===== src/rtl/note_judge_pkg.sv =====
// note_pkg: shared judgement encodings, lane indices and note geometry for note_judge.
// Latency: none (types and constants only).
// Backpressure: none.
package note_pkg;

    typedef enum logic [1:0] {
        JUDGE_NONE    = 2'd0,
        JUDGE_MISS    = 2'd1,
        JUDGE_GOOD    = 2'd2,
        JUDGE_PERFECT = 2'd3
    } judge_e;

    localparam int LANE_R        = 0;
    localparam int LANE_B        = 1;
    localparam int OFFSET_CENTER = 8;
    localparam int NOTE_W        = 10;

    // Distance of the scroll phase from the hit-slot centre, |off - 8|.
    function automatic logic [3:0] center_dist(input logic [3:0] off);
        logic [3:0] c;
        c = 4'(OFFSET_CENTER);
        return (off >= c) ? (off - c) : (c - off);
    endfunction

endpackage


===== src/rtl/note_judge_if.sv =====
// note_judge_if: note stream, raw buttons and scoring outputs of the judge stage.
// Latency: none (wires only).
// Backpressure: none; all signals are sampled every clk_div cycle.
// Ports: bottom/note_R/note_B/offset/finish flow master->slave,
//        score/combo/max_combo/judge/judge_lane/judge_valid flow slave->master.
interface note_judge_if;
    import note_pkg::*;

    logic [1:0]        bottom;
    logic [NOTE_W-1:0] note_R;
    logic [NOTE_W-1:0] note_B;
    logic [3:0]        offset;
    logic              finish;

    logic [15:0]       score;
    logic [7:0]        combo;
    logic [7:0]        max_combo;
    logic [1:0]        judge;
    logic              judge_lane;
    logic              judge_valid;

    modport master (
        output bottom, note_R, note_B, offset, finish,
        input  score, combo, max_combo, judge, judge_lane, judge_valid
    );

    modport slave (
        input  bottom, note_R, note_B, offset, finish,
        output score, combo, max_combo, judge, judge_lane, judge_valid
    );

endinterface


===== src/rtl/note_judge_btn_debounce.sv =====
// btn_debounce: 2-FF synchroniser, stability counter and rising-edge press pulse for one button.
// Latency: 2 + DEB_CYCLES cycles from a clean raw edge to the press pulse.
// Backpressure: none; the press pulse is one cycle wide and never held.
// Ports: clk, rst (async active-low), btn_raw in; level (debounced), press (pulse) out.
module btn_debounce #(
    parameter int DEB_CYCLES = 16
) (
    input  logic clk,
    input  logic rst,
    input  logic btn_raw,
    output logic level,
    output logic press
);
    localparam int CW = (DEB_CYCLES > 1) ? $clog2(DEB_CYCLES) : 1;

    logic          sync1_q, sync1_d;
    logic          sync2_q, sync2_d;
    logic [CW-1:0] cnt_q, cnt_d;
    logic          deb_q, deb_d;
    logic          press_q, press_d;

    always_comb begin
        sync1_d = btn_raw;
        sync2_d = sync1_q;
        cnt_d   = '0;
        deb_d   = deb_q;
        press_d = 1'b0;
        // Any sample agreeing with the debounced level restarts the count.
        if (sync2_q != deb_q) begin
            if (cnt_q == CW'(DEB_CYCLES - 1)) begin
                deb_d   = ~deb_q;
                press_d = ~deb_q;
            end else begin
                cnt_d = cnt_q + 1'b1;
            end
        end
    end

    always_ff @(posedge clk or negedge rst) begin
        if (!rst) begin
            sync1_q <= 1'b0;
            sync2_q <= 1'b0;
            cnt_q   <= '0;
            deb_q   <= 1'b0;
            press_q <= 1'b0;
        end else begin
            sync1_q <= sync1_d;
            sync2_q <= sync2_d;
            cnt_q   <= cnt_d;
            deb_q   <= deb_d;
            press_q <= press_d;
        end
    end

    assign level = deb_q;
    assign press = press_q;

endmodule


===== src/rtl/note_judge.sv =====
// note_judge: debounces both lane buttons and judges presses/misses against the hit slot into score and combo.
// Latency: outputs registered, one cycle after the press or step-boundary cycle.
// Backpressure: none; finish=1 freezes judging while the debouncers keep running.
// Ports: clk, rst (async active-low), bus (note_judge_if.slave).
// Option: EMPTY_PRESS_PENALTY_EN makes an empty press break the combo and report MISS.
module note_judge
    import note_pkg::*;
#(
    parameter int DEB_CYCLES  = 16,
    parameter int PERFECT_WIN = 2,
    parameter int PTS_PERFECT = 2,
    parameter int PTS_GOOD    = 1
) (
    input  logic        clk,
    input  logic        rst,
    note_judge_if.slave bus
);
    logic [1:0] deb_level, deb_press, lane_press;

    for (genvar i = 0; i < 2; i++) begin : g_lane
        btn_debounce #(.DEB_CYCLES(DEB_CYCLES)) u_deb (
            .clk     (clk),
            .rst     (rst),
            .btn_raw (bus.bottom[i]),
            .level   (deb_level[i]),
            .press   (deb_press[i])
        );
    end

    // The press pulse and the debounced level rise together; requiring both
    // means a press is only credited while the lane is actually held.
    assign lane_press = deb_press & deb_level;

    logic [3:0]  offset_q, offset_d;
    logic [1:0]  slot_q, slot_d;
    logic [1:0]  consumed_q, consumed_d;
    logic [15:0] score_q, score_d;
    logic [7:0]  combo_q, combo_d;
    logic [7:0]  max_combo_q, max_combo_d;
    judge_e      judge_q, judge_d;
    logic        judge_lane_q, judge_lane_d;
    logic        judge_valid_q, judge_valid_d;

    logic        boundary, perfect, sel_lane;
    logic [1:0]  slot_now, cons_eff, miss, hit, penalty, lane_evt, n_hits;
    logic [16:0] pts, score_sum;
    logic [7:0]  combo_base;
    logic [8:0]  combo_sum;

    always_comb begin
        slot_now = {bus.note_B[0], bus.note_R[0]};
        boundary = (offset_q == 4'd15) && (bus.offset == 4'd0);
        perfect  = int'(center_dist(bus.offset)) <= PERFECT_WIN;

        // On a boundary the miss check sees the old slot; the press is judged
        // against the new slot with its consumed flag already cleared.
        cons_eff = boundary ? 2'b00 : consumed_q;
        miss     = boundary ? (slot_q & ~consumed_q) : 2'b00;
        hit      = lane_press & slot_now & ~cons_eff;
`ifdef EMPTY_PRESS_PENALTY_EN
        penalty  = lane_press & ~hit;
`else
        penalty  = 2'b00;
`endif
        lane_evt = miss | hit | penalty;
        n_hits   = {1'b0, hit[0]} + {1'b0, hit[1]};

        pts = 17'd0;
        for (int i = 0; i < 2; i++) begin
            if (hit[i]) pts = pts + (perfect ? 17'(PTS_PERFECT) : 17'(PTS_GOOD));
        end
        score_sum  = {1'b0, score_q} + pts;
        // Break the combo first, then count this cycle's hits on top.
        combo_base = (|(miss | penalty)) ? 8'd0 : combo_q;
        combo_sum  = {1'b0, combo_base} + {7'd0, n_hits};
        sel_lane   = ~lane_evt[LANE_R];

        offset_d      = bus.offset;
        slot_d        = slot_now;
        consumed_d    = consumed_q;
        score_d       = score_q;
        combo_d       = combo_q;
        max_combo_d   = max_combo_q;
        judge_d       = judge_q;
        judge_lane_d  = judge_lane_q;
        judge_valid_d = 1'b0;

        if (!bus.finish) begin
            consumed_d = cons_eff | hit;
            if (|lane_evt) begin
                score_d       = score_sum[16] ? 16'hFFFF : score_sum[15:0];
                combo_d       = combo_sum[8] ? 8'hFF : combo_sum[7:0];
                max_combo_d   = (combo_d > max_combo_q) ? combo_d : max_combo_q;
                judge_valid_d = 1'b1;
                judge_lane_d  = sel_lane;
                if (miss[sel_lane] || penalty[sel_lane]) judge_d = JUDGE_MISS;
                else if (perfect)                        judge_d = JUDGE_PERFECT;
                else                                     judge_d = JUDGE_GOOD;
            end
        end
    end

    always_ff @(posedge clk or negedge rst) begin
        if (!rst) begin
            offset_q      <= 4'd0;
            slot_q        <= 2'b00;
            consumed_q    <= 2'b00;
            score_q       <= 16'd0;
            combo_q       <= 8'd0;
            max_combo_q   <= 8'd0;
            judge_q       <= JUDGE_NONE;
            judge_lane_q  <= 1'b0;
            judge_valid_q <= 1'b0;
        end else begin
            offset_q      <= offset_d;
            slot_q        <= slot_d;
            consumed_q    <= consumed_d;
            score_q       <= score_d;
            combo_q       <= combo_d;
            max_combo_q   <= max_combo_d;
            judge_q       <= judge_d;
            judge_lane_q  <= judge_lane_d;
            judge_valid_q <= judge_valid_d;
        end
    end

    assign bus.score       = score_q;
    assign bus.combo       = combo_q;
    assign bus.max_combo   = max_combo_q;
    assign bus.judge       = judge_q;
    assign bus.judge_lane  = judge_lane_q;
    assign bus.judge_valid = judge_valid_q;

endmodule


===== src/flat_wrapper.sv =====
// flat-port wrapper written by rule: the top's interface ports become plain ports
module note_judge_flat import note_pkg::*;
#(
    parameter int DEB_CYCLES  = 16,
    parameter int PERFECT_WIN = 2,
    parameter int PTS_PERFECT = 2,
    parameter int PTS_GOOD    = 1
)
  (clk, rst, bus_bottom, bus_note_R, bus_note_B, bus_offset, bus_finish, bus_score, bus_combo, bus_max_combo, bus_judge, bus_judge_lane, bus_judge_valid);
  note_judge_if bus_i ();
  input  logic clk;
  input  logic rst;
  input wire logic [$bits(bus_i.bottom)-1:0] bus_bottom;
  input wire logic [$bits(bus_i.note_R)-1:0] bus_note_R;
  input wire logic [$bits(bus_i.note_B)-1:0] bus_note_B;
  input wire logic [$bits(bus_i.offset)-1:0] bus_offset;
  input wire logic [$bits(bus_i.finish)-1:0] bus_finish;
  output wire logic [$bits(bus_i.score)-1:0] bus_score;
  output wire logic [$bits(bus_i.combo)-1:0] bus_combo;
  output wire logic [$bits(bus_i.max_combo)-1:0] bus_max_combo;
  output wire logic [$bits(bus_i.judge)-1:0] bus_judge;
  output wire logic [$bits(bus_i.judge_lane)-1:0] bus_judge_lane;
  output wire logic [$bits(bus_i.judge_valid)-1:0] bus_judge_valid;
  assign bus_i.bottom = bus_bottom;
  assign bus_i.note_R = bus_note_R;
  assign bus_i.note_B = bus_note_B;
  assign bus_i.offset = bus_offset;
  assign bus_i.finish = bus_finish;
  assign bus_score = bus_i.score;
  assign bus_combo = bus_i.combo;
  assign bus_max_combo = bus_i.max_combo;
  assign bus_judge = bus_i.judge;
  assign bus_judge_lane = bus_i.judge_lane;
  assign bus_judge_valid = bus_i.judge_valid;
  note_judge #(.DEB_CYCLES(DEB_CYCLES), .PERFECT_WIN(PERFECT_WIN), .PTS_PERFECT(PTS_PERFECT), .PTS_GOOD(PTS_GOOD)) u_core (.clk(clk), .rst(rst), .bus(bus_i));
endmodule

===== config.mk =====
export PLATFORM = ihp-sg13g2
export DESIGN_NAME = note_judge_flat
export DESIGN_NICKNAME = d
export VERILOG_FILES = /design/src/rtl/note_judge_pkg.sv /design/src/rtl/note_judge_if.sv /design/src/rtl/note_judge_btn_debounce.sv /design/src/rtl/note_judge.sv /design/src/flat_wrapper.sv
export SDC_FILE = /design/constraint.sdc
export NUM_CORES = 1
export LEC_CHECK = 0
export BUFFER_PORTS_ARGS = -buffer_cell sg13g2_buf_2
export CAP_MARGIN = 30
export CORE_MARGIN = 17
export CORE_UTILIZATION = 35
export CTS_CLUSTER_SIZE = 7
export DETAILED_ROUTE_END_ITERATION = 10
export PLACE_DENSITY = 0.68
export SYNTH_ARGS = -nofsm -noshare
export SYNTH_HDL_FRONTEND = slang
export SYNTH_SLANG_ARGS = --single-unit
export TNS_END_PERCENT = 50

===== constraint.sdc =====
create_clock -name clk -period 2.17 [get_ports clk]
set_input_delay 0.3255 -clock clk [delete_from_list [all_inputs] [get_ports clk]]
set_output_delay 0.3255 -clock clk [all_outputs]
set_load 0.005 [all_outputs]

===== ihp-sg13g2_excerpts/config.mk =====
# Excerpt of ihp-sg13g2/config.mk
# The design's config.mk overrides what is set with ?=.
export DONT_USE_CELLS += \
sg13g2_lgcp_1 \
sg13g2_sighold \
sg13g2_slgcp_1 \
sg13g2_dfrbp_2
export IO_PLACER_V ?= Metal2
export IO_PLACER_H ?= Metal3
export CORE_MARGIN ?= 17.5
export PLACE_DENSITY ?= 0.65
export MIN_ROUTING_LAYER    ?= Metal2
export MAX_ROUTING_LAYER    ?= Metal5

===== ihp-sg13g2_excerpts/tech.lef =====
# Excerpt of ihp-sg13g2/lef/sg13g2_tech.lef
LAYER Metal2
  TYPE ROUTING ;
  DIRECTION VERTICAL ;
  PITCH 0.48 ;
  WIDTH 0.20 ;
END Metal2
LAYER Metal3
  TYPE ROUTING ;
  DIRECTION HORIZONTAL ;
  PITCH 0.42 ;
  WIDTH 0.20 ;
END Metal3
LAYER Metal4
  TYPE ROUTING ;
  DIRECTION VERTICAL ;
  PITCH 0.48 ;
  WIDTH 0.20 ;
END Metal4
LAYER Metal5
  TYPE ROUTING ;
  DIRECTION HORIZONTAL ;
  PITCH 0.42 ;
  WIDTH 0.20 ;
END Metal5
# Excerpt of ihp-sg13g2/lef/sg13g2_stdcell.lef
SITE CoreSite
  CLASS CORE ;
  SIZE 0.48 BY 3.78 ;
END CoreSite

===== ihp-sg13g2_excerpts/setRC.tcl =====
# Excerpt of ihp-sg13g2/setRC.tcl
# Resistance in kohm and capacitance in pF, per um of wire. Final timing uses extracted values instead.
set_layer_rc -layer Metal2 -resistance 2.53519E-03 -capacitance 1.69121E-04
set_layer_rc -layer Metal3 -resistance 1.54329E-03 -capacitance 1.82832E-04
set_layer_rc -layer Metal4 -resistance 6.31424E-04 -capacitance 1.66454E-04
set_layer_rc -layer Metal5 -resistance 6.84051E-04 -capacitance 8.57431E-05
set_wire_rc -signal -resistance 2.07259E-03 -capacitance 1.73072E-04
set_wire_rc -clock -resistance 2.48603E-03 -capacitance 1.44812E-04

===== ihp-sg13g2_excerpts/cells.lib =====
/* Excerpt of the cell library that the flow read, with its values unchanged. It holds, for a
   selection of cell families, the type with the most instances after synthesis of run 1. Some cells
   of the worst setup path after synthesis of run 1 are included. Delay tables are given for some
   arcs of that path, cut to the rows and columns near its slews and loads. Where several tables fit
   an arc's edges, the slowest sets its delay; tables that set no delay on this path are left out.
   Further tables are examples, with their first few index points only. Other cells, attributes and
   tables are omitted. */
/* ihp-sg13g2/lib/sg13g2_stdcell_typ_1p20V_25C.lib */
library (sg13g2_stdcell_typ_1p20V_25C) {
  delay_model : table_lookup;
  capacitive_load_unit (1,pf);
  leakage_power_unit : "1pW";
  time_unit : "1ns";
  voltage_unit : "1V";
  nom_temperature : 25;
  nom_voltage : 1.2;
  operating_conditions (sg13g2_stdcell_typ_1p20V_25C) {
    process : 1;
    temperature : 25;
    voltage : 1.2;
  }
  power_lut_template (POWER_7x7ds1) {
    variable_1 : input_transition_time;
    variable_2 : total_output_net_capacitance;
  }
  lu_table_template (TIMING_DELAY_7x7ds1) {
    variable_1 : input_net_transition;
    variable_2 : total_output_net_capacitance;
  }
  power_lut_template (passive_POWER_7x1ds1) {
    variable_1 : input_transition_time;
  }
  cell (sg13g2_a22oi_1) {
    area : 10.8486;
    pin (Y) {
      direction : "output";
      function : "!((A1*A2)+(B1*B2))";
      timing () {
        related_pin : "B2";
        timing_sense : negative_unate;
        timing_type : combinational;
        when : "(A1 * !A2)";
        cell_fall (TIMING_DELAY_7x7ds1) {
          index_1 ("0.0186, 0.0966");
          index_2 ("0.001, 0.0234");
          values ( \
            "0.0346027, 0.128508", \
            "0.0598503, 0.170419" \
          );
        }
      }
    }
    pin (A1) {
      direction : "input";
      capacitance : 0.00310361;
    }
    pin (A2) {
      direction : "input";
      capacitance : 0.00309569;
    }
    pin (B1) {
      direction : "input";
      capacitance : 0.00303787;
    }
    pin (B2) {
      direction : "input";
      capacitance : 0.00301539;
    }
  }
  cell (sg13g2_and4_1) {
    area : 14.5152;
    pin (X) {
      direction : "output";
      function : "(A*B*C*D)";
      timing () {
        related_pin : "D";
        timing_sense : positive_unate;
        timing_type : combinational;
        cell_rise (TIMING_DELAY_7x7ds1) {
          index_1 ("0.0186, 0.0966");
          index_2 ("0.001, 0.0234");
          values ( \
            "0.139669, 0.222515", \
            "0.167619, 0.250848" \
          );
        }
      }
    }
    pin (A) {
      direction : "input";
      capacitance : 0.00236977;
    }
    pin (B) {
      direction : "input";
      capacitance : 0.00249579;
    }
    pin (C) {
      direction : "input";
      capacitance : 0.00249119;
    }
    pin (D) {
      direction : "input";
      capacitance : 0.00249915;
    }
  }
  cell (sg13g2_buf_8) {
    area : 23.5872;
    pin (X) {
      direction : "output";
      function : "A";
      timing () {
        related_pin : "A";
        timing_sense : positive_unate;
        timing_type : combinational;
        cell_rise (TIMING_DELAY_7x7ds1) {
          index_1 ("0.0186, 0.0966");
          index_2 ("0.001, 0.1872");
          values ( \
            "0.0558704, 0.128711", \
            "0.0936785, 0.167695" \
          );
        }
      }
    }
    pin (A) {
      direction : "input";
      capacitance : 0.00856578;
    }
  }
  cell (sg13g2_dfrbpq_1) {
    area : 48.9888;
    cell_leakage_power : 510.516;
    pin (Q) {
      direction : "output";
      function : "IQ";
    }
    pin (CLK) {
      direction : "input";
      capacitance : 0.00276968;
      internal_power () {
        rise_power (passive_POWER_7x1ds1) {
          index_1 ("0.0186, 0.0966, 0.174");
          values ( \
            "0.0110468, 0.0106605, 0.0106869" \
          );
        }
      }
    }
    pin (D) {
      direction : "input";
      capacitance : 0.00141962;
    }
    pin (RESET_B) {
      direction : "input";
      capacitance : 0.00508666;
    }
    ff (IQ,IQN) {
      clear : "RESET_B'";
      clocked_on : "CLK";
      next_state : "D";
    }
  }
  cell (sg13g2_mux2_1) {
    area : 18.144;
    pin (X) {
      direction : "output";
      function : "(!S*A0)+(S*A1)";
      timing () {
        related_pin : "S";
        timing_sense : negative_unate;
        timing_type : combinational;
        when : "(A0 * !A1)";
        cell_fall (TIMING_DELAY_7x7ds1) {
          index_1 ("0.0186, 0.0966");
          index_2 ("0.001, 0.0234, 0.039");
          values ( \
            "0.138607, 0.204684, 0.240811", \
            "0.171992, 0.237997, 0.274246" \
          );
        }
      }
    }
    pin (A0) {
      direction : "input";
      capacitance : 0.00278055;
    }
    pin (A1) {
      direction : "input";
      capacitance : 0.00288461;
    }
    pin (S) {
      direction : "input";
      capacitance : 0.00505031;
    }
  }
  cell (sg13g2_nand2_1) {
    area : 7.2576;
    cell_leakage_power : 81.2456;
    pin (Y) {
      direction : "output";
      function : "!(A*B)";
      timing () {
        related_pin : "B";
        timing_sense : negative_unate;
        timing_type : combinational;
        cell_fall (TIMING_DELAY_7x7ds1) {
          index_1 ("0.0966, 0.174");
          index_2 ("0.001, 0.0234");
          values ( \
            "0.0596944, 0.16506", \
            "0.0739712, 0.196359" \
          );
        }
      }
      internal_power () {
        related_pin : "B";
        rise_power (POWER_7x7ds1) {
          index_1 ("0.0186, 0.0966, 0.174");
          index_2 ("0.001, 0.0234");
          values ( \
            "0.00191815, 0.00206323", \
            "0.00176814, 0.00192937", \
            "0.00188254, 0.00186873" \
          );
        }
      }
    }
    pin (A) {
      direction : "input";
      capacitance : 0.00288593;
    }
    pin (B) {
      direction : "input";
      capacitance : 0.00297812;
    }
  }
  cell (sg13g2_nor4_2) {
    area : 21.7728;
    pin (Y) {
      direction : "output";
      function : "!(A+B+C+D)";
      timing () {
        related_pin : "A";
        timing_sense : negative_unate;
        timing_type : combinational;
        cell_rise (TIMING_DELAY_7x7ds1) {
          index_1 ("0.0186, 0.0966");
          index_2 ("0.001, 0.0468");
          values ( \
            "0.111204, 0.386114", \
            "0.13666, 0.41212" \
          );
        }
      }
    }
    pin (A) {
      direction : "input";
      capacitance : 0.00575888;
    }
    pin (B) {
      direction : "input";
      capacitance : 0.00571716;
    }
    pin (C) {
      direction : "input";
      capacitance : 0.00567206;
    }
    pin (D) {
      direction : "input";
      capacitance : 0.00553397;
    }
  }
  cell (sg13g2_o21ai_1) {
    area : 9.072;
    cell_leakage_power : 126.64;
    pin (Y) {
      direction : "output";
      function : "!((A1+A2)*B1)";
    }
    pin (A1) {
      direction : "input";
      capacitance : 0.00337155;
    }
    pin (A2) {
      direction : "input";
      capacitance : 0.0033406;
    }
    pin (B1) {
      direction : "input";
      capacitance : 0.00320963;
    }
  }
}

# After elaboration in Yosys (flattened, before gate mapping)
# Cells that the tools add are included.
# word_totals
ff_bits,60
latchBits,0
ramBits,0
romBits,0
input_bits,29
word_cells,81
memories,0
# classes
n_addsub,8
n_mul,0
div_mod_pow,0
n_lt_le_gt_ge,4
n_eq_ne,5
shift,0
muxes,24
n_bitwise,12
reduce_logical,9
# ops
op,count
$mux 4,5
$add 16x17->17,1
$add 17x17->17,1
$mux 17,1
$mux 16,1
$mux 8,2
$eq 4x4->1 const B,3
$mux 1,10
$mux 2,5
$add 8x2->9,1
$add 4x1->4 const B,2
$and 2x2->2,4
$gt 8x8->1,1
$reduce_and 2->1,3
$ge 4x4->1 const B,1
$le 4x2->1 const B,1
$logic_not 4->1,1
$not 1->1,4
$not 2->2,2
$or 2x2->2,2
$reduce_or 2->1,2
$sub 4x4->4 const A,1
$sub 4x4->4 const B,1
$reduce_and 3->1,1
5 further kinds,6

# Logic depth before layout (Yosys ltp)
# Gate-level depths: netlist of run 1.
# logic_depth
word_depth,11
ltp_mapped,14
depth_no_buf,12

# By module
# A second synthesis of run 1 with hierarchy kept.
# unflattened
cells_unflattened,359
area_unflattened_um2,5931.0
# modules_own_cells
mod,instances,cells_each,area_per_inst_um2,seq_area_each_um2
note_judge,1,313,4856.9,2155.5
btn_debounce,2,23,537.1,391.9

# Worst setup path after synthesis of run 1
# Ideal clock, no wire load.
# synth_timing
path_type,input-to-reg
from,input bus_offset[1]
to,"register u_core.max_combo_q[3], in the netlist u_core.bus.max_combo[3]"
arrival_time_ns,2.144
required_time_ns,2.047
setup_slack_ns,-0.097
cell_stages,14
n_path_buf,2
path_cell_list,nor4_2 -> a21oi_1 -> a221oi_1 -> a21o_1 -> buf_8 -> and4_1 -> a22oi_1 -> a221oi_1 -> nand2_1 -> a22oi_1 -> o21ai_1 -> nand3_1 -> buf_4 -> mux2_1
# synth_between
elab_chain_len,10
elab_cells_between_ends,15
# synth_lines
item,line_no,source
"start, declared",flat_wrapper.sv:16,input wire logic [$bits(bus_i.offset)-1:0] bus_offset;
$logic_not 4->1 *,note_judge.sv:52,boundary = (offset_q == 4'd15) && (bus.offset == 4'd0);
$logic_and 1x1->1 *,note_judge.sv:52,
$mux 2,note_judge.sv:57,cons_eff = boundary ? 2'b00 : consumed_q;
$not 2->2,note_judge.sv:59,hit = lane_press & slot_now & ~cons_eff;
$and 2x2->2,note_judge.sv:59,
$add 1x1->2,note_judge.sv:66,"n_hits = {1'b0, hit[0]} + {1'b0, hit[1]};"
$add 8x2->9,note_judge.sv:75,"combo_sum = {1'b0, combo_base} + {7'd0, n_hits};"
$mux 8,note_judge.sv:92,combo_d = combo_sum[8] ? 8'hFF : combo_sum[7:0];
$gt 8x8->1,note_judge.sv:93,max_combo_d = (combo_d > max_combo_q) ? combo_d : max_combo_q;
$reduce_and 3->1 (no source line),--,
"end signal, assigned",note_judge.sv:120,max_combo_q <= max_combo_d;
"end, declared",note_judge.sv:39,"logic [7:0] max_combo_q, max_combo_d;"
# Mark *: on every way between the ends. The rest lies on a longest branch, timed or not.
# A chain may end at the register's enable or synchronous reset.

# Worst setup path after layout of run 1
# layout_timing
from,register u_core.offset_q[1]
to,"register u_core.max_combo_q[5], in the netlist u_core.bus.max_combo[5]"
# layout_between
elab_chain_len,10
elab_cells_between_ends,15
# layout_lines
item,line_no,source
"start, declared",note_judge.sv:34,"logic [3:0] offset_q, offset_d;"
"start signal, assigned",note_judge.sv:115,offset_q <= offset_d;
$eq 4x4->1 *,note_judge.sv:52,
$logic_and 1x1->1 *,note_judge.sv:52,
$mux 2,note_judge.sv:57,
$not 2->2,note_judge.sv:59,
$and 2x2->2,note_judge.sv:59,
$add 1x1->2,note_judge.sv:66,
$add 8x2->9,note_judge.sv:75,
$mux 8,note_judge.sv:92,
$gt 8x8->1,note_judge.sv:93,
$reduce_and 3->1 (no source line),--,
# Marked as above.

# The excerpt's cells in the synthesized netlist of run 1
# synth_cell_usage
cell_type,count,area_um2
dfrbpq_1,60,2939.3
nand2_1,46,333.8
o21ai_1,26,235.9
mux2_1,11,199.6
and4_1,7,101.6
a22oi_1,7,75.9
buf_8,1,23.6
nor4_2,1,21.8
types not in the excerpt (26),183,1830.7
all cells,342,5762.3

# Cell delays on the worst setup path before layout of run 1
# Ideal clock, no wire load.
# synth_path_start
path_type,input-to-reg
port_arrival_ns,0.3255
# synth_arcs
cell_type,pins,edges,input_transition_ns,fanout,load_cap_pF,arc_delay_ns
nor4_2,A to Y,fall to rise,0.0000,4,0.0150,0.1892
a21oi_1,A2 to Y,rise to fall,0.1851,1,0.0028,0.1027
a221oi_1,C1 to Y,fall to rise,0.0569,5,0.0153,0.1823
a21o_1,A2 to X,rise to rise,0.2574,1,0.0087,0.1870
buf_8,A to X,rise to rise,0.0540,7,0.0232,0.0818
and4_1,D to X,rise to rise,0.0267,3,0.0093,0.1732
a22oi_1,B2 to Y,rise to fall,0.0629,6,0.0172,0.1237
a221oi_1,A1 to Y,fall to rise,0.1242,2,0.0060,0.1878
nand2_1,B to Y,rise to fall,0.1454,1,0.0029,0.0785
a22oi_1,B1 to Y,fall to rise,0.0442,2,0.0066,0.1007
o21ai_1,A2 to Y,rise to fall,0.0980,2,0.0057,0.0852
nand3_1,C to Y,fall to rise,0.0774,1,0.0039,0.0638
buf_4,A to X,rise to rise,0.0468,6,0.0306,0.1102
mux2_1,S to X,rise to fall,0.0481,1,0.0014,0.1525
# synth_path_end
arrival_time_ns,2.1441
required_time_ns,2.0467
setup_slack_ns,-0.0974

==> qor.yml, run 1 <==
outcome:
  outcome: "finished with violations"
  violations: "max-fanout violations, negative setup slack"
layout:
  area_delta_synth_final_pct: 26.04
  instances_no_fill: 499
  antenna_cells: 0
  fill_cells: 960
  multi_input_area_um2: 2640
  regArea_um2: 2939
  fin_area_um2: 7263
  drive_gt1_frac: 0.1623
  nets: 526
critical_path:
  crit_path_max_incr_delay_ns: 0.22
  slowest_stage: "and4_2"
  setup.worst_path.end_class: "flip-flop"
  crit_buf_inv: 3
  cp.required_ns: 2.39
  cp-start-kind: "flip-flop"
  crit_chain: "and4_2 > a21oi_1 > a221oi_1 > a21o_2 > nand4_1 > a21oi_1 > buf_1 > buf_1 > nand3_1 > nand2_1 > a22oi_1 > o21ai_1 > nand3_1 > buf_8 > mux2_1"
  crit_arrival_ns: 2.42
  worstSetupStartpoint: "u_core.offset_q[1]"
  path_class: "flip-flop to flip-flop"
  r2r_end: "u_core.bus.max_combo[5]"
  cp_max_fo: 6
  rr_startpoint: "u_core.offset_q[1]"
  rrSetupSlack_ns: -0.03
  cpLargestDelayFamily: "compound AO/OA/AOI/OAI gates"
  reg2regPathDepth: 15
timing:
  hold_viol: 0
  period_needed_ns: 2.201
  tns_ns: -0.1759
  fmaxAchievable_mhz: 454.4
  tightest_slew_ns: 0.2350
  maxSlewHeadroom: 0.9063
  drv_fanout: 1
  setup_violations: 6
  post-route-period-util: 1.014
  fin_worst_skew_ns: 0.003892
  slew_viol_final: 0
  rsz0062_at_grt: "true"
  layout_setup_ws_ns: -0.03086
synthesis:
  synth_nets: 371
  ys_ff_latch: 60
  avgSynthCellArea_um2: 16.85
  yosys.cell_types.count: 34
  syn_area_um2: 5763
  ys.flop_type: "dfrbpq_1"
  yosysSeqAreaShare: 0.5101
  synthCells: 342
  yosysWarnings: 1
run:
  cap_viol_max_count: 0
die:
  die_x_um: 162.3
  die_area_um2: 26350
  die_height_um: 162.3
  io_pins: 65
  n_tap_cell: 0
  start_util: 0.3618
  row_count: 33
  design.core.area_um2: 15930
route:
  drc: 0
  viasPerCell: 5.828
  dr.pass1.iters: 4
  wl_um: 10920
  num_vias: 2908
  post_drt_wl_per_cell_um: 21.89
  first_iter_violations: 132
  antenna_left: 0
cts:
  worstSkewPairLatency_ns: 0.33
  cts_inserted_buffers: 17
  cts_tree: "done"
  h-tree-depth: 4
  root_buffer: "buf_4"
  cts_sinks: 60
  clk_pin_slew_ns: 0.03
  clockBufferDepth: 2
place:
  numPortBuffers: 46
  place.gp.congestion: 0.5144
  dp.cells: 467
  placed_area_um2: 6751
  hpwlAfterDp_um: 8510
worst_hold_path:
  min_delay_worst_endpoint: "u_core.g_lane[0].u_deb.sync1_q"
  hold_start: "bus_bottom[0]"
  min_path_cells: 1
  min_path_type: "input port to flip-flop"
global_route:
  overflow: 0
  gr-usage-all-layers: 0.05900
  grt_max_degree: 17
  grt_use_metal3: 0.09182
  grt_pass1_wl_um: 17580
  grt_most_used_layer: "Metal2"
  antenna_found_initial: 0
  grtUsagemetal2: 0.1504
  grt_pass1_vias: 2915
  metal4_usage: 0.0005223
pwr:
  leakage_nw: 580.3
  peakVddDrop_uv: 7364
  p_per_area_nw_per_um2: 341.3
## sequential cells by signal, indices dropped and copies added, names as in the netlist
register,flops
u_core.g_lane.u_deb.cnt_q,8
u_core.offset_q,4
u_core.bus.judge_lane,1
u_core.bus.judge,2
u_core.slot_q,2
u_core.g_lane.u_deb.press,2
u_core.bus.judge_valid,1
u_core.bus.score,16
u_core.g_lane.u_deb.sync2_q,2
u_core.g_lane.u_deb.sync1_q,2
u_core.bus.max_combo,8
u_core.bus.combo,8
u_core.g_lane.u_deb.level,2
u_core.consumed_q,2
## layer usage
metal | vias up | wire length (um)
Metal5 | - | 19
Metal4 | 4 | 287
Metal3 | 68 | 4779
Metal2 | 1263 | 5838
Metal1 | 1573 | -
## final cells by class
cell class | count | share of cell area
clock inverters | 4 | 0.002998
multi-input cells | 255 | 0.3635
flip-flops and latches | 60 | 0.4047
repair buffers | 144 | 0.1604
clock buffers | 17 | 0.05396
inverters | 19 | 0.01449
## synthesized netlist by cell type (9+ instances only)
library cell,number,share of area
a21o_1,13,0.029
a21oi_1,17,0.027
a221oi_1,9,0.023
dfrbpq_1,60,0.51
inv_1,18,0.017
mux2_1,11,0.035
nand2_1,46,0.058
nand3_1,20,0.031
nand4_1,11,0.021
nor2_1,24,0.030
nor3_1,9,0.014
o21ai_1,26,0.041
xnor2_1,11,0.028
xor2_1,9,0.023
## report_power, final
| group | internal [W] | switching [W] | total (W) |
|---|---|---|---|
| Clock | 0.000560 | 0.000322 | 0.000883 |
| Combinational | 0.0000334 | 0.0000461 | 0.0000795 |
| Sequential | 0.00150 | 0.0000135 | 0.00152 |
| Total | 0.00210 | 0.000382 | 0.00248 |
## per-stage QoR
stage	hold slack [ns]	util	setup slack, ns	total power (W)
floorplan	0.1836	-	-0.06541	0.001559
global placement	0.1846	0.4239	-0.2363	0.001605
detailed placement	0.1842	0.4239	-0.2576	0.001608
CTS	0.06264	0.4499	0.01082	0.002496
global route	0.04314	0.4560	-0.2008	0.002560
finish	0.07891	0.4560	-0.03086	0.002479
## logic make-up after synthesis
logic type,share of synthesized area
AOI/OAI and AO/OA,0.1347
xor gates and xnor gates,0.05038
DFF,0.5101
buffers and inverters,0.03401
and+or+nand+nor,0.2362
muxes,0.03464
## cell usage in the layout, fill, tap and decap left out, types with 4 or more instances in the layout
cell      Yosys  final
a221oi_1      9      9
a22oi_1       7      7
o21ai_1      26     26
and2_1        7      7
mux2_1       11     11
xor2_1        9      9
nor3_1        9      9
xnor2_1      11     11
buf_8         1     17
nand2b_1      5      5
a21oi_1      17     16
a21o_1       13     12
nand3_1      20     20
and3_1        5      5
buf_1         4     89
buf_2         1     53
nor2b_1       4      4
and4_1        7      6
nand2_1      46     45
nor2_1       24     24
nand4_1      11     11
inv_1        18     22
dfrbpq_1     60     60
## worst max-delay path by stage
stage                              end  depth (start not counted)
3_5_place_dp   u_core.bus.max_combo[1]                         15
5_1_grt        u_core.bus.max_combo[3]                         15
4_1_cts        u_core.bus.max_combo[1]                         13
2_1_floorplan  u_core.bus.max_combo[3]                         14
6_report       u_core.bus.max_combo[5]                         15
3_3_place_gp   u_core.bus.max_combo[1]                         15
## repair_timing
action,CTS,global route
hold buffers,0,0
resized for setup,0,6
endpoints found under the setup margin,0,10
setup buffers,0,11
(Power assumes the default switching activity.)
==> run 2, diff against run 1 <==
- SETUP_SLACK_MARGIN: unset -> 0.2
==> qor.yml, run 2 (synthesis gave the netlist of run 1 again) <==
timing:
  rsz0062_at_grt: "true"
  post-route-period-util: 0.9989  # -0.01534
  tns_ns: 0  # +0.1759 ns
  maxSlewHeadroom: 0.9077  # +0.001435
  slew_viol_final: 0  # unchanged
  fin_worst_skew_ns: 0.003747  # -0.0001443 ns
  setup_violations: 0  # -6
  drv_fanout: 1  # unchanged
  hold_viol: 0  # unchanged
  tightest_slew_ns: 0.2314  # -0.003597 ns
  period_needed_ns: 2.168  # -0.03328 ns
  layout_setup_ws_ns: 0.002428  # +0.03328 ns
  fmaxAchievable_mhz: 461.3  # +1.5%
place:
  hpwlAfterDp_um: 8614  # +1.2%
  dp.cells: 462  # -1.1%
  place.gp.congestion: 0.4890  # -4.9%
  numPortBuffers: 46  # unchanged
  dp_slack_ns: -0.2962  # -0.03859 ns
layout:
  fin_util: 0.4547  # -0.001367
  largest_reg_flops: 16  # unchanged
  nets: 517  # -1.7%
  antenna_cells: 0  # unchanged
  drive_gt1_frac: 0.1837  # +0.02135
  layout_commonest_cell: "buf_1"
  layout_common_cells: "buf_1 (79), dfrbpq_1 (60), buf_2 (54)"
  fill_cells: 957  # -0.31%
  area_delta_synth_final_pct: 25.66
  instances_no_fill: 490  # -1.8%
  regArea_um2: 2939  # unchanged
  multi_input_area_um2: 2682  # +1.6%
die:
  die_area_um2: 26350  # unchanged
  die_height_um: 162.3  # unchanged
  n_tap_cell: 0  # unchanged
  row_count: 33  # unchanged
  io_pins: 65  # unchanged
  die_x_um: 162.3  # unchanged
  design.core.area_um2: 15930  # unchanged
  start_util: 0.3618  # unchanged
outcome:
  violations: "max-fanout violations"
  outcome: "finished with violations"
worst_hold_path:
  hold_start: "bus_bottom[0]"
  min_path_type: "input port to flip-flop"
global_route:
  antenna_found_initial: 0  # unchanged
  overflow: 0  # unchanged
  grt_pass1_wl_um: 17800  # +1.3%
  gr-usage-all-layers: 0.05930  # +0.0003033
  grt_pass1_vias: 2947  # +1.1%
  grt_max_degree: 17  # unchanged
cts:
  clk_pin_slew_ns: 0.03  # about the same
  root_buffer: "buf_4"
  cts_tree: "done"
  clockBufferDepth: 2  # unchanged
  h-tree-depth: 4  # unchanged
  cts_sinks: 60  # unchanged
  worstSkewPairLatency_ns: 0.33  # about the same
  ctsHoldBuffers: 0  # unchanged
  cts_inserted_buffers: 17  # unchanged
critical_path:
  path_class: "flip-flop to flip-flop"
  setup.worst_path.end_class: "flip-flop"
  rr_startpoint: "u_core.offset_q[1]"
  worstSetupStartpoint: "u_core.offset_q[1]"
  cp_max_fo: 6  # unchanged
  crit_arrival_ns: 2.38  # -0.04 ns
  cp.required_ns: 2.38  # about the same
  cp-start-kind: "flip-flop"
pwr:
  p_per_area_nw_per_um2: 340.7  # -0.16%
  peakVddDrop_uv: 3009  # -59%
  leakage_nw: 579.7  # -0.11%
route:
  drc: 0  # unchanged
  antenna_left: 0  # unchanged
  post_drt_wl_per_cell_um: 22.27  # +1.7%
  first_iter_violations: 225  # +70%
  wl_um: 10910  # -0.12%
  num_vias: 2855  # -1.8%
  dr.pass1.iters: 4  # unchanged
  viasPerCell: 5.827  # about the same
run:
  cap_viol_max_count: 0  # unchanged
## run 2: cell types whose count changed in the layout (fill, tap and decap cells not counted), moves of 2 or more
cell,before,now
buf_1,89,79
nand2_1,45,42
nand2_2,2,5
nor3_1,9,7
nor3_2,0,2
## run 2: final cells by class
cell class,instances,share of cell area
timing repair buffer,135,0.1521
multi-input combinational,255,0.3703
clock inverter,4,0.003007
inverter,19,0.01453
sequential,60,0.4059
clock buffer,17,0.05412
## run 2: metal layers
layer   track usage  wire (um)  share of wire  vias to the layer above
Metal1            -          -              -                     1556
Metal2       0.1495       5851           0.54                     1249
Metal3      0.09395       4799           0.44                       50
Metal4            0        260          0.024                        0
Metal5            0          0              0                        -
## run 2: final timing paths
check	slack (ns)	depth (start not counted)	end
setup reg to reg	0.002	13	u_core.bus.max_combo[4]
hold reg to reg	0.19	0	u_core.g_lane[0].u_deb.sync2_q
setup / recovery	0.002	13	u_core.bus.max_combo[4]
hold / removal	0.08	1	u_core.g_lane[0].u_deb.sync1_q
min in group asynchronous	0.23	1	u_core.bus.max_combo[1]
max in group asynchronous	1.38	3	u_core.bus.score[0]
## run 2: through the flow
step,instance area (um^2),total power (W),hold WS (ns)
2_1_floorplan,5781,0.001559,0.1836
3_3_place_gp,6733,0.001607,0.1846
3_5_place_dp,6733,0.001610,0.1860
4_1_cts,7214,0.002487,0.05971
5_1_grt,7241,0.002546,0.04817
6_report,7241,0.002467,0.08094
## run 2: report_power, final
part	switching [W]	total, W	internal, W
clock	0.000309	0.000870	0.000560
sequential	0.0000134	0.00152	0.00150
combinational	0.0000475	0.0000814	0.0000338
total	0.000370	0.00247	0.00210
## run 2: worst max-delay path: stages (launching register included)
cell	delay [ns]
dfrbpq_1	0.18
and4_2	0.22
nand4_1	0.13
a21o_1	0.15
a221oi_1	0.16
a22oi_1	0.17
buf_1	0.11
a221oi_1	0.21
a221oi_1	0.13
a22oi_1	0.16
nand2_1	0.11
nand3_1	0.08
buf_8	0.10
mux2_1	0.15
## run 2: timing repair
item / 4_1_cts / 5_1_grt
pin swaps: 8 / 6
setup buffers: 6 / 1
resized for setup: 7 / 5
endpoints found under the setup margin: 7 / 23
==> run 3, diff against run 2 <==
- PLACE_DENSITY: 0.68 -> 0.66
- clock period: 2.17 -> 2.8 ns (I/O delays scaled with it)
==> qor.yml, run 3 (synthesis gave the netlist of run 1 again) <==
outcome:
  outcome: "finished with violations"
  violations: "max-fanout violations"
layout:
  antenna_cells: 0  # unchanged
  fin_util: 0.4197  # -0.03497
  layout_common_cells: "dfrbpq_1 (60), nand2_1 (46), buf_2 (46)"
  layout_commonest_cell: "dfrbpq_1"
  largest_reg_flops: 16  # unchanged
  area_delta_synth_final_pct: 15.99
  fin_area_um2: 6684  # -7.7%
  nets: 452  # -13%
  drive_gt1_frac: 0.1624  # -0.02132
critical_path:
  cp_max_fo: 6  # unchanged
  cp-start-kind: "input port"
  setup.worst_path.end_class: "flip-flop"
  cp.required_ns: 3.01  # +0.63 ns
  path_class: "input port to flip-flop"
  crit_arrival_ns: 2.54  # +0.16 ns
cts:
  worstSkewPairLatency_ns: 0.33  # about the same
  ctsHoldBuffers: 0  # unchanged
  cts_tree: "done"
  cts_resized: 0  # -7
  clockBufferDepth: 2  # unchanged
  cts_sinks: 60  # unchanged
  root_buffer: "buf_4"
  clk_pin_slew_ns: 0.03  # about the same
  h-tree-depth: 4  # unchanged
  cts_setup_buffers: 0  # -6
  cts_inserted_buffers: 17  # unchanged
route:
  viasPerCell: 6.369  # +9.3%
  drc: 0  # unchanged
  route.metal4.wl_um: 169  # -35%
  first_iter_violations: 128  # -43%
  antenna_left: 0  # unchanged
  wl_metal2_um: 5393  # -7.8%
  dr.pass1.iters: 4  # unchanged
  post_drt_wl_per_cell_um: 24.08  # +8.1%
  num_vias: 2707  # -5.2%
  wl_um: 10230  # -6.2%
  metal3_length_um: 4655  # -3.0%
die:
  die_x_um: 162.3  # unchanged
  die_height_um: 162.3  # unchanged
  row_count: 33  # unchanged
  start_util: 0.3618  # unchanged
  n_tap_cell: 0  # unchanged
  io_pins: 65  # unchanged
  die_area_um2: 26350  # unchanged
  design.core.area_um2: 15930  # unchanged
timing:
  tightest_slew_ns: 0.2904  # +0.05897 ns
  fmaxAchievable_mhz: 429.3
  period_needed_ns: 2.329
  rsz0062_at_grt: "false"
  drv_fanout: 1  # unchanged
  slew_viol_final: 0  # unchanged
  holdWs_ns: 0.1788  # +0.09782 ns
  tns_ns: 0  # unchanged
  hold_viol: 0  # unchanged
  layout_setup_ws_ns: 0.4706  # +0.4682 ns
  maxSlewHeadroom: 0.8842  # -0.02352
  fin_worst_skew_ns: 0.004437  # +0.0006897 ns
  setup_violations: 0  # unchanged
  post-route-period-util: 0.8319
global_route:
  grt_max_degree: 17  # unchanged
  grt_pass1_vias: 2717  # -7.8%
  grt_pass1_wl_um: 16620  # -6.6%
  antenna_found_initial: 0  # unchanged
  overflow: 0  # unchanged
  gr-usage-all-layers: 0.05521  # -0.004095
run:
  cap_viol_max_count: 0  # unchanged
place:
  numPortBuffers: 46  # unchanged
  place.gp.congestion: 0.4891  # about the same
  placed_area_um2: 6256  # -7.1%
  hpwlAfterDp_um: 8033  # -6.7%
  dp_slack_ns: 0.007426  # +0.3036 ns
worst_hold_path:
  min_path_type: "input port to flip-flop"
pwr:
  peakVddDrop_uv: 3925  # +30%
  leakage_nw: 610.5  # +5.3%
  p_per_area_nw_per_um2: 284.3  # -17%
==> run 3: cell type report <==
type                    count  area, um^2
multi-input cells         255        2627
inverters                  19       105.2
clock buffers              17       391.9
clock inverters             4       21.77
flip-flops and latches     60        2939
fillers                   985        9243
repair buffers             70       598.8
==> run 3: where the power goes <==
| group | total [W] | internal [W] | switching (W) |
|---|---|---|---|
| logic | 0.0000562 | 0.0000221 | 0.0000341 |
| clock network | 0.000668 | 0.000433 | 0.000234 |
| registers | 0.00118 | 0.00116 | 0.0000109 |
==> run 3: path summary, 6_finish.rpt <==
path | startpoint | endpoint | slack, ns | cells past startpoint
setup / recovery | bus_offset[1] | u_core.bus.max_combo[5] | 0.47 | 15
hold / removal | bus_bottom[0] | u_core.g_lane[0].u_deb.sync1_q | 0.18 | 1
setup reg to reg | u_core.consumed_q[0] | u_core.bus.max_combo[5] | 0.47 | 14
hold reg to reg | u_core.g_lane[0].u_deb.sync1_q | u_core.g_lane[0].u_deb.sync2_q | 0.19 | 0
max in group asynchronous | rst | u_core.g_lane[1].u_deb.level | 1.76 | 4
min in group asynchronous | rst | u_core.bus.combo[5] | 0.46 | 2
==> run 3: metrics by stage <==
step / power [W] / cells
global route: 0.001962 / 425
finish: 0.001900 / 425
floorplan: 0.001209 / 342
global placement: 0.001241 / 403
CTS: 0.001919 / 424
detailed placement: 0.001243 / 403
==> run 3: per-layer routing <==
layer / share of wire / up-vias / GRT usage
Metal5: 0.0016 / - / 0
Metal1: - / 1425 / -
Metal3: 0.45 / 47 / 0.08929
Metal2: 0.53 / 1228 / 0.1365
Metal4: 0.017 / 7 / 0.0003482
==> run 3: worst max-delay path, stage by stage <==
cell and delay, ns:
buf_2 0.08, nor4_2 0.24, a21oi_1 0.12, a221oi_1 0.14
buf_1 0.15, nand3_1 0.09, a22oi_1 0.20, a21oi_1 0.08
a221oi_1 0.23, and3_1 0.17, a22oi_1 0.09, o21ai_1 0.15
nand3_1 0.12, buf_4 0.12, mux2_1 0.13
